**src/rtl/encout_reg_bank.sv**
```systemverilog
// Per-channel register bank for the encoder-output engines.
// Holds control, shadowed posmax, counts, W1C status flags, IRQ and a registered read port.
module encout_reg_bank #(
    parameter int          NCH     = 4,
    parameter int          CW      = 16,
    parameter logic [31:0] VERSION = 32'h0002_0000
) (
    input  logic              i_pclk,
    input  logic              i_preset,
    input  logic [3:0]        i_chsel,
    input  logic [5:0]        i_we,
    input  logic [5:0]        i_re,
    input  logic [31:0]       i_wdata,
    output logic [31:0]       o_rdata,
    output logic              o_rvalid,
    input  logic [NCH*CW-1:0] i_poscnt_cur,
    input  logic [NCH-1:0]    i_wrap,
    output logic [NCH-1:0]    o_pol,
    output logic [NCH-1:0]    o_ence,
    output logic [NCH*CW-1:0] o_posmax,
    output logic [NCH*CW-1:0] o_pdcnt,
    output logic [NCH*CW-1:0] o_edgecnt,
    output logic [NCH*CW-1:0] o_poscnt_int,
    output logic              o_irq
);

    logic [NCH-1:0] pol_q, pol_d;
    logic [NCH-1:0] irqen_q, irqen_d;
    logic [NCH-1:0] ence_q, ence_d;
    logic [NCH-1:0] wrap_q, wrap_d;
    logic [NCH-1:0] err_q, err_d;
    logic [CW-1:0]  posmax_q [NCH];
    logic [CW-1:0]  posmax_d [NCH];
    logic [CW-1:0]  shadow_q [NCH];
    logic [CW-1:0]  shadow_d [NCH];
    logic [CW-1:0]  pdcnt_q [NCH];
    logic [CW-1:0]  pdcnt_d [NCH];
    logic [CW-1:0]  edgecnt_q [NCH];
    logic [CW-1:0]  edgecnt_d [NCH];
    logic [CW-1:0]  poscnt_q [NCH];
    logic [CW-1:0]  poscnt_d [NCH];
    logic [31:0]    rdata_q, rdata_d;
    logic           rvalid_q, rvalid_d;
    logic           irq_q, irq_d;

    logic [5:0]     we1, re1;
    logic           hit, set_err, clr_wrap, clr_err;
    logic signed [CW-1:0] edg_s;

    // Only the lowest set strobe bit is honoured.
    assign we1 = i_we & (~i_we + 6'd1);
    assign re1 = i_re & (~i_re + 6'd1);

    always_comb begin
        pol_d    = pol_q;
        irqen_d  = irqen_q;
        ence_d   = ence_q;
        wrap_d   = wrap_q;
        err_d    = err_q;
        hit      = 1'b0;
        set_err  = 1'b0;
        clr_wrap = 1'b0;
        clr_err  = 1'b0;
        for (int k = 0; k < NCH; k++) begin
            posmax_d[k]  = posmax_q[k];
            shadow_d[k]  = shadow_q[k];
            pdcnt_d[k]   = pdcnt_q[k];
            edgecnt_d[k] = edgecnt_q[k];
            poscnt_d[k]  = poscnt_q[k];
            hit      = (i_chsel == 4'(k));
            set_err  = 1'b0;
            clr_wrap = 1'b0;
            clr_err  = 1'b0;
            if (hit) begin
                if (we1[0]) begin
                    if (ence_q[k]) set_err = 1'b1;
                    else begin
                        pol_d[k]   = i_wdata[0];
                        irqen_d[k] = i_wdata[1];
                    end
                end
                if (we1[1]) begin
                    ence_d[k] = i_wdata[0];
                    clr_wrap  = i_wdata[8];
                    clr_err   = i_wdata[9];
                end
                if (we1[2]) begin
                    if (i_wdata[CW-1:0] == '0) set_err = 1'b1;
                    else begin
                        shadow_d[k] = i_wdata[CW-1:0];
                        if (!ence_q[k]) posmax_d[k] = i_wdata[CW-1:0];
                    end
                end
                if (we1[3]) begin
                    if (i_wdata == 32'd0) set_err = 1'b1;
                    else begin
                        pdcnt_d[k]   = i_wdata[16+:CW];
                        edgecnt_d[k] = i_wdata[0+:CW];
                    end
                end
                if (we1[4]) begin
                    if (ence_q[k]) set_err = 1'b1;
                    else poscnt_d[k] = i_wdata[CW-1:0];
                end
                if (we1[5]) set_err = 1'b1;
            end
            // Reload decision uses the pre-write enable so a same-cycle disable still loads.
            if (i_wrap[k] && ence_q[k]) posmax_d[k] = shadow_q[k];
            wrap_d[k] = i_wrap[k] | (wrap_q[k] & ~clr_wrap);
            err_d[k]  = set_err   | (err_q[k] & ~clr_err);
        end
    end

    always_comb begin
        rdata_d  = 32'd0;
        rvalid_d = |i_re;
        edg_s    = '0;
        for (int k = 0; k < NCH; k++) begin
            if (i_chsel == 4'(k)) begin
                edg_s = edgecnt_q[k];
                if (re1[0]) rdata_d = {30'd0, irqen_q[k], pol_q[k]};
                if (re1[1]) rdata_d = {22'd0, err_q[k], wrap_q[k], 7'd0, ence_q[k]};
                if (re1[2]) rdata_d = 32'(posmax_q[k]);
                if (re1[3]) rdata_d = {16'(pdcnt_q[k]), 16'(edg_s)};
                if (re1[4]) rdata_d = ence_q[k] ? 32'(i_poscnt_cur[k*CW+:CW]) : 32'(poscnt_q[k]);
                if (re1[5]) rdata_d = VERSION;
            end
        end
    end

    assign irq_d = |(irqen_q & (wrap_q | err_q));

    always_ff @(posedge i_pclk or posedge i_preset) begin
        if (i_preset) begin
            pol_q    <= '0;
            irqen_q  <= '0;
            ence_q   <= '0;
            wrap_q   <= '0;
            err_q    <= '0;
            rdata_q  <= '0;
            rvalid_q <= 1'b0;
            irq_q    <= 1'b0;
            for (int k = 0; k < NCH; k++) begin
                posmax_q[k]  <= '0;
                shadow_q[k]  <= '0;
                pdcnt_q[k]   <= '0;
                edgecnt_q[k] <= '0;
                poscnt_q[k]  <= '0;
            end
        end else begin
            pol_q    <= pol_d;
            irqen_q  <= irqen_d;
            ence_q   <= ence_d;
            wrap_q   <= wrap_d;
            err_q    <= err_d;
            rdata_q  <= rdata_d;
            rvalid_q <= rvalid_d;
            irq_q    <= irq_d;
            for (int k = 0; k < NCH; k++) begin
                posmax_q[k]  <= posmax_d[k];
                shadow_q[k]  <= shadow_d[k];
                pdcnt_q[k]   <= pdcnt_d[k];
                edgecnt_q[k] <= edgecnt_d[k];
                poscnt_q[k]  <= poscnt_d[k];
            end
        end
    end

    for (genvar g = 0; g < NCH; g++) begin : g_pack
        assign o_posmax[g*CW+:CW]     = posmax_q[g];
        assign o_pdcnt[g*CW+:CW]      = pdcnt_q[g];
        assign o_edgecnt[g*CW+:CW]    = edgecnt_q[g];
        assign o_poscnt_int[g*CW+:CW] = poscnt_q[g];
    end

    assign o_pol    = pol_q;
    assign o_ence   = ence_q;
    assign o_rdata  = rdata_q;
    assign o_rvalid = rvalid_q;
    assign o_irq    = irq_q;

endmodule
```
**config.mk**
```make
export PLATFORM = ihp-sg13g2
export DESIGN_NAME = encout_reg_bank
export DESIGN_NICKNAME = d
export VERILOG_FILES = /design/src/rtl/encout_reg_bank.sv
export SDC_FILE = /design/constraint.sdc
export NUM_CORES = 1
export LEC_CHECK = 0
export BUFFER_PORTS_ARGS = -buffer_cell sg13g2_buf_2
export CAP_MARGIN = 20
export CORE_MARGIN = 20
export CORE_UTILIZATION = 34
export DETAILED_ROUTE_END_ITERATION = 7
export GPL_TIMING_DRIVEN = 0
export PLACE_DENSITY = 0.59
export SLEW_MARGIN = 30
export SYNTH_ARGS = -nofsm -noshare
export SYNTH_HDL_FRONTEND = slang
export SYNTH_SLANG_ARGS = --single-unit
```
**constraint.sdc**
```tcl
create_clock -name i_pclk -period 12.1 [get_ports i_pclk]
set_input_delay 1.815 -clock i_pclk [delete_from_list [all_inputs] [get_ports i_pclk]]
set_output_delay 1.815 -clock i_pclk [all_outputs]
set_load 0.05 [all_outputs]
```
==> results by group, run 1 <==
CTS
  • Sink Count: 374
  • Clock latency reported for the late side of the worst-skew pair: 0.28 ns
  • Total clock buffers created by CTS: 56
  • Hold buffer count at CTS: 0
  • Clock-pin slew reported for the worst setup and hold paths after clock tree synthesis: 0.03 ns
  • Setup repair bufs after CTS: 0
  • Number of gates given a new drive strength after cts: 0
  • CTS H-tree lvls: 3
  • Clk root buf: buf_16
  • Bufs on Longest Clock Path: 3
  • Clock tree from TritonCTS: built

Timing
  • Final period utilization: 30.51%
  • Final count of pins violating max slew: 0
  • TNS Setup: 0 ns
  • Number of max-fanout violations in the final report: 0
  • Setup repair after global routing missed its margin: no
  • Slew headroom: 76.39%
  • Setup-violating endpoint count in the final report: 0
  • Maximum frequency from static timing analysis: 270.9 MHz
  • Final Hold Fails: 0
  • Clock tree skew after final layout: 0.006373 ns
  • Fin worst setup slack: 8.408 ns
  • Final min period: 3.692 ns
  • Transition time at the pin with the least slew margin: 0.5919 ns

Routing
  • Number of optimization iterations in the first detailed-route pass: 5
  • Vias/cell: 6.888
  • Number of antenna-violating nets in the routed design: 0
  • Routed wirelength normalized by instance count: 56.98 µm
  • Number of remaining DRC errors: 0
  • DRT iter0 DRCs: 897
  • Overall via count from detail_route: 14,760
  • Total Routed Length: 122,100 µm

Power and ir drop
  • Logic gate share of total power: 18.0%
  • Fraction of power spent switching nets: 24.30%
  • Share of power burned in registers: 53.1%
  • Power density over the cells: 89.33 nW/µm²
  • Cell-internal power: 2.807 mW
  • Largest voltage drop on the vdd net: 1.235 mV
  • Switching power summed over all nets: 902.1 µW
  • Power share of the clock group: 28.9%
  • Leakage power: 3937 nW

Worst setup path
  • Worst setup path endpoint: o_edgecnt[37]
  • Number of cell instances on the worst register-to-register path: 9
  • Worst Path Class, Setup: input pin to register
  • Launch point of the critical path: i_chsel[1]
  • FF-to-FF End: o_posmax[37]
  • Maximum net fanout on the critical path: 8
  • Critical path data arrival time: 3.86 ns
  • Required time at the worst-slack endpoint: 12.26 ns
  • Reg-to-reg critical path startpoint: o_ence[2]
  • Critical path capture point type: register
  • Slack of the worst reg-to-reg path: 9.53 ns
  • Kind of start point of the critical path: input pin

Final layout
  • Area growth from synthesis to final layout: 21.16%
  • Util after Layout: 41.76%
  • Total number of nets in the final design: 2,261
  • Fraction of layout instances using a drive strength above 1: 26.83%
  • Highest-count cells in the layout ignoring fill and taps: 463 x mux2_1, 416 x buf_2, 374 x dfrbpq_1
  • Most common library cell in the layout ignoring fill and taps: mux2_1
  • Count of antenna diodes in the layout: 0

GRT
  • Via count of the first global-routing pass: 15,755
  • First-pass GRT wire length: 160,800 µm
  • Aggregate global routing overflow: 0
  • Overall fraction of global-route tracks in use: 12.15%
  • Initial antenna violation count: 0
  • Largest net degree at the start of global routing: 9

Synthesis
  • Post-synthesis sequential area ratio: 53.41%
  • Number of register bits inferred by synthesis: 374
  • Mean post-synth cell area: 22.34 µm²
  • Count of unique library cells instantiated by Yosys: 31
  • Synthesized netlist cell count: 1,536
  • Warning count from the yosys run: 1
  • Post-Syn Nets: 1,654
  • Area of the mapped netlist: 34,310 µm²

Die
  • Effective utilization at floorplan: 34.47%
  • Area of the core: 99,540 µm²
  • Cell Rows: 83
  • Overall die height: 357.7 µm
  • Die width: 357.7 µm
  • I/O pin total: 416
  • Tap cells: 0
  • Die footprint: 127,900 µm²

Placed design
  • Final Wtd Congestion: 0.5903
  • Worst-case setup slack after placement: 8.171 ns
  • Post-detail-place hpwl: 100,500 µm
  • Port-buffer cells: 376

Hold path
  • Hold Crit Class: register to register

Status
  • Run status: complete, no violations

Job
  • Max-cap check violation count: 0
==> synth_stat cells <==
cell,n,area share [%]
mux2_1,463,24
dfrbpq_1,374,53
nand2_1,140,3.0
a22oi_1,77,2.4
o21ai_1,60,1.6
buf_1,53,1.1
nor2_1,49,1.0
buf_2,40,1.1
buf_8,37,2.5
and2_1,36,0.95
buf_4,36,1.5
nand3_1,30,0.79
a21oi_1,20,0.53
buf_16,14,1.9
nand4_1,14,0.44
or4_1,13,0.55
nand2b_1,11,0.29
nor2b_1,11,0.29
a221oi_1,10,0.42
inv_1,9,0.14
a21o_1,8,0.30
nor4_2,7,0.44
nor4_1,5,0.16
nand3b_1,4,0.15
and3_1,3,0.11
or2_1,3,0.079
nor2_2,2,0.063
nor2b_2,2,0.074
nor3_1,2,0.053
nor3_2,2,0.095
and4_2,1,0.048
==> layout make-up <==
class	instances	area [µm²]
Fill cell	5906	57980
Sequential cell	374	18320
Multi-Input combinational cell	973	13160
Timing Repair Buffer	549	4667
Buffer	180	2778
Clock buffer	57	2586
Inverter	9	48.99
Clock inverter	1	7.258
==> layer usage <==
layer / up-vias / GRT usage (%) / routed length, µm
Metal5: - / 0.1042 / 566
Metal4: 37 / 0.2955 / 3554
Metal3: 457 / 25.05 / 70070
Metal2: 7304 / 22.72 / 47910
Metal1: 6962 / - / -
==> stage by stage <==
step	power (mW)	hold WS, ns	cells	area, µm²
after floorplan	2.408	0.2805	1536	34310
after global placement	2.667	0.3030	1912	37720
after detailed placement	2.646	0.3066	2085	38980
after CTS	3.697	0.3116	2143	41570
after global routing	3.785	0.3180	2143	41570
final	3.713	0.3137	2143	41570
==> how the worst min path moves through the flow <==
stage	from	to	cells after the start
floorplan	err_q[0]	err_q[0]	2
CTS	shadow_q[20]	o_posmax[36]	1
global route	shadow_q[19]	o_posmax[35]	1
detailed placement	shadow_q[25]	o_posmax[41]	1
global placement	shadow_q[43]	o_posmax[27]	1
finish	shadow_q[6]	o_posmax[54]	1
==> registers in the layout, indices dropped and copies added, names as in the netlist <==
signal	count
o_edgecnt	64
o_posmax	64
o_ence	4
wrap_q	4
irqen_q	4
o_poscnt_int	64
o_pol	4
o_irq	1
shadow_q	64
o_rdata	32
err_q	4
o_pdcnt	64
o_rvalid	1
==> worst max-delay path: stages <==
cell,delay (ns)
buf_2,0.07
buf_8,0.07
buf_1,0.18
nor2b_2,0.16
buf_2,0.14
and2_1,0.13
buf_8,0.08
buf_1,0.30
nand4_1,0.24
buf_8,0.15
buf_16,0.09
buf_1,0.25
mux2_1,0.19
==> cell families (layout without fill, tap and decap cells) <==
kind of cell           Yosys count  in the layout  synth area share (%)
AO/OA/AOI/OAI                  175            175                 5.270
buffers and inverters          189            796                 8.240
flip-flops                     374            374                 53.41
AND/OR/NAND/NOR                335            335                 8.595
multiplexers                   463            463                 24.49
==> power groups by stage <==
stage          clock network, mW  logic [mW]  registers, mW
2_1_floorplan                  0       0.236           2.17
3_3_place_gp                   0       0.642           2.03
3_5_place_dp                   0       0.667           1.98
4_1_cts                     1.06       0.668           1.97
5_1_grt                     1.10       0.700           1.98
6_report                    1.07       0.670           1.97
Note: power is estimated with default switching activity, not from simulation.
==> run 2, diff against run 1 <==
==> constraint.sdc (replaced) <==
create_clock -name i_pclk -period 3.8 [get_ports i_pclk]
set_input_delay 0.57 -clock i_pclk [delete_from_list [all_inputs] [get_ports i_pclk]]
set_output_delay 0.57 -clock i_pclk [all_outputs]
set_load 0.05 [all_outputs]
==> run 2 against run 1 <==
Net effect: first-iteration DRC count up 4.2%; sequential power rose to 3.2 times the previous value; via count up 0.34%; clock-buffer cell count unchanged; critical path type is now register to register; largest cell class unchanged; largest power group unchanged.
==> results by group, run 2 (synthesis gave the netlist of run 1 again) <==
Final layout
  • Fill cell total of the finished layout: 5,905
  • Highest-count cells in the layout ignoring fill and taps: 463 x mux2_1, 416 x buf_2, 374 x dfrbpq_1
  • Fraction of layout instances using a drive strength above 1: 26.89%
  • Area growth from synthesis to final layout: 21.15%
  • Util after Layout: 41.76%
  • Count of antenna diodes in the layout: 0
  • Total number of nets in the final design: 2,260
  • Most common library cell in the layout ignoring fill and taps: mux2_1

Timing
  • Fin worst setup slack: 1.304 ns
  • Number of max-fanout violations in the final report: 0
  • Final min period: 2.496 ns
  • Setup repair after global routing missed its margin: no
  • Maximum frequency from static timing analysis: 400.6 MHz
  • Final period utilization: 65.69%
  • Final Hold Fails: 0
  • Clock tree skew after final layout: 0.004931 ns
  • Slew headroom: 76.65%
  • Final count of pins violating max slew: 0
  • Transition time at the pin with the least slew margin: 0.5855 ns
  • Setup-violating endpoint count in the final report: 0
  • TNS Setup: 0 ns

CTS
  • Clock tree from TritonCTS: built
  • Total clock buffers created by CTS: 56
  • Clock-pin slew reported for the worst setup and hold paths after clock tree synthesis: 0.03 ns
  • CTS H-tree lvls: 3
  • Hold buffer count at CTS: 0
  • Sink Count: 374
  • Clk root buf: buf_16
  • Bufs on Longest Clock Path: 3
  • Clock latency reported for the late side of the worst-skew pair: 0.29 ns
  • Number of gates given a new drive strength after cts: 0
  • Setup repair bufs after CTS: 0

Power and ir drop
  • Share of power burned in registers: 53.1%
  • Switching power summed over all nets: 2.870 mW
  • Largest voltage drop on the vdd net: 3.659 mV
  • Power share of the clock group: 28.9%
  • Fraction of power spent switching nets: 24.30%
  • Logic gate share of total power: 18.0%
  • Cell-internal power: 8.938 mW
  • Power density over the cells: 284.2 nW/µm²
  • Leakage power: 3936 nW

GRT
  • First-pass GRT wire length: 161,300 µm
  • Via count of the first global-routing pass: 15,732
  • Aggregate global routing overflow: 0
  • Overall fraction of global-route tracks in use: 12.22%
  • Largest net degree at the start of global routing: 9
  • Initial antenna violation count: 0

Die
  • I/O pin total: 416
  • Overall die height: 357.7 µm
  • Die width: 357.7 µm
  • Cell Rows: 83
  • Tap cells: 0
  • Area of the core: 99,540 µm²
  • Effective utilization at floorplan: 34.47%
  • Die footprint: 127,900 µm²

Routing
  • Routed wirelength normalized by instance count: 57.48 µm
  • Number of remaining DRC errors: 0
  • Overall via count from detail_route: 14,810
  • DRT iter0 DRCs: 935
  • Number of optimization iterations in the first detailed-route pass: 5
  • Vias/cell: 6.914
  • Number of antenna-violating nets in the routed design: 0
  • Total Routed Length: 123,100 µm

Placed design
  • Worst-case setup slack after placement: 1.101 ns
  • Final Wtd Congestion: 0.5937
  • Post-detail-place hpwl: 100,700 µm
  • Port-buffer cells: 376

Worst setup path
  • Critical path capture point type: register
  • Critical path data arrival time: 2.66 ns
  • Kind of start point of the critical path: register
  • Maximum net fanout on the critical path: 8
  • Worst Path Class, Setup: register to register
  • Required time at the worst-slack endpoint: 3.96 ns

Job
  • Max-cap check violation count: 0

Hold path
  • Hold Crit Class: register to register

Status
  • Run status: complete, no violations
-- run 2: changes by cell type in the layout (fill, tap and decap cells not counted), sizes merged --
cell | previous run | this run
buf | 786 | 785
-- run 2: area by class of cell --
cell class	instances	area [µm²]	share of cell area (%)
multi-input cells	973	13160	31.66
flip-flops and latches	374	18320	44.08
repair buffers	548	4659	11.21
clock inverters	1	7.258	0.01746
clock buffers	57	2586	6.220
inverters	9	54.43	0.1310
plain buffers	180	2778	6.683
-- run 2: through the flow --
| stage | area (µm²) | hold slack [ns] | instances | power, mW |
|---|---|---|---|---|
| after floorplan | 34310 | 0.2805 | 1536 | 7.573 |
| after global placement | 37730 | 0.3027 | 1912 | 8.365 |
| after detailed placement | 38970 | 0.3061 | 2084 | 8.423 |
| after CTS | 41570 | 0.3102 | 2142 | 11.77 |
| after global routing | 41570 | 0.3160 | 2142 | 12.05 |
| final | 41570 | 0.3108 | 2142 | 11.81 |
-- run 2: path summary, 6_finish.rpt --
| kind | slack, ns | startpoint | depth (start not counted) | to |
|---|---|---|---|---|
| setup / recovery | 1.30 | o_ence[2] | 9 | o_posmax[34] |
| hold / removal | 0.31 | shadow_q[6] | 1 | o_posmax[54] |
| setup reg to reg | 1.30 | o_ence[2] | 9 | o_posmax[34] |
| hold reg to reg | 0.31 | shadow_q[6] | 1 | o_posmax[54] |
| max in group asynchronous | 2.04 | i_preset | 7 | o_poscnt_int[28] |
| min in group asynchronous | 0.79 | i_preset | 3 | o_edgecnt[62] |
-- run 2: power groups by stage --
stage	clock network, mW	registers, mW	logic, mW
2_1_floorplan	0	6.82	0.750
3_3_place_gp	0	6.32	2.04
3_5_place_dp	0	6.30	2.12
4_1_cts	3.38	6.26	2.13
5_1_grt	3.51	6.30	2.23
6_report	3.41	6.27	2.13
-- run 2: worst max-delay path, stage by stage (launching register included) --
cell	delay [ns]
dfrbpq_1	0.21
buf_4	0.13
buf_1	0.40
buf_4	0.25
buf_1	0.42
nand2_1	0.12
buf_2	0.18
buf_1	0.17
buf_1	0.28
mux2_1	0.20
-- run 2: layer usage --
| metal | global-route usage (%) | wire length (µm) | vias to the layer above |
|---|---|---|---|
| Metal4 | 0.7271 | 4312 | 45 |
| Metal1 | - | - | 6944 |
| Metal2 | 22.47 | 47850 | 7305 |
| Metal3 | 25.11 | 70210 | 516 |
| Metal5 | 0.1576 | 746 | - |
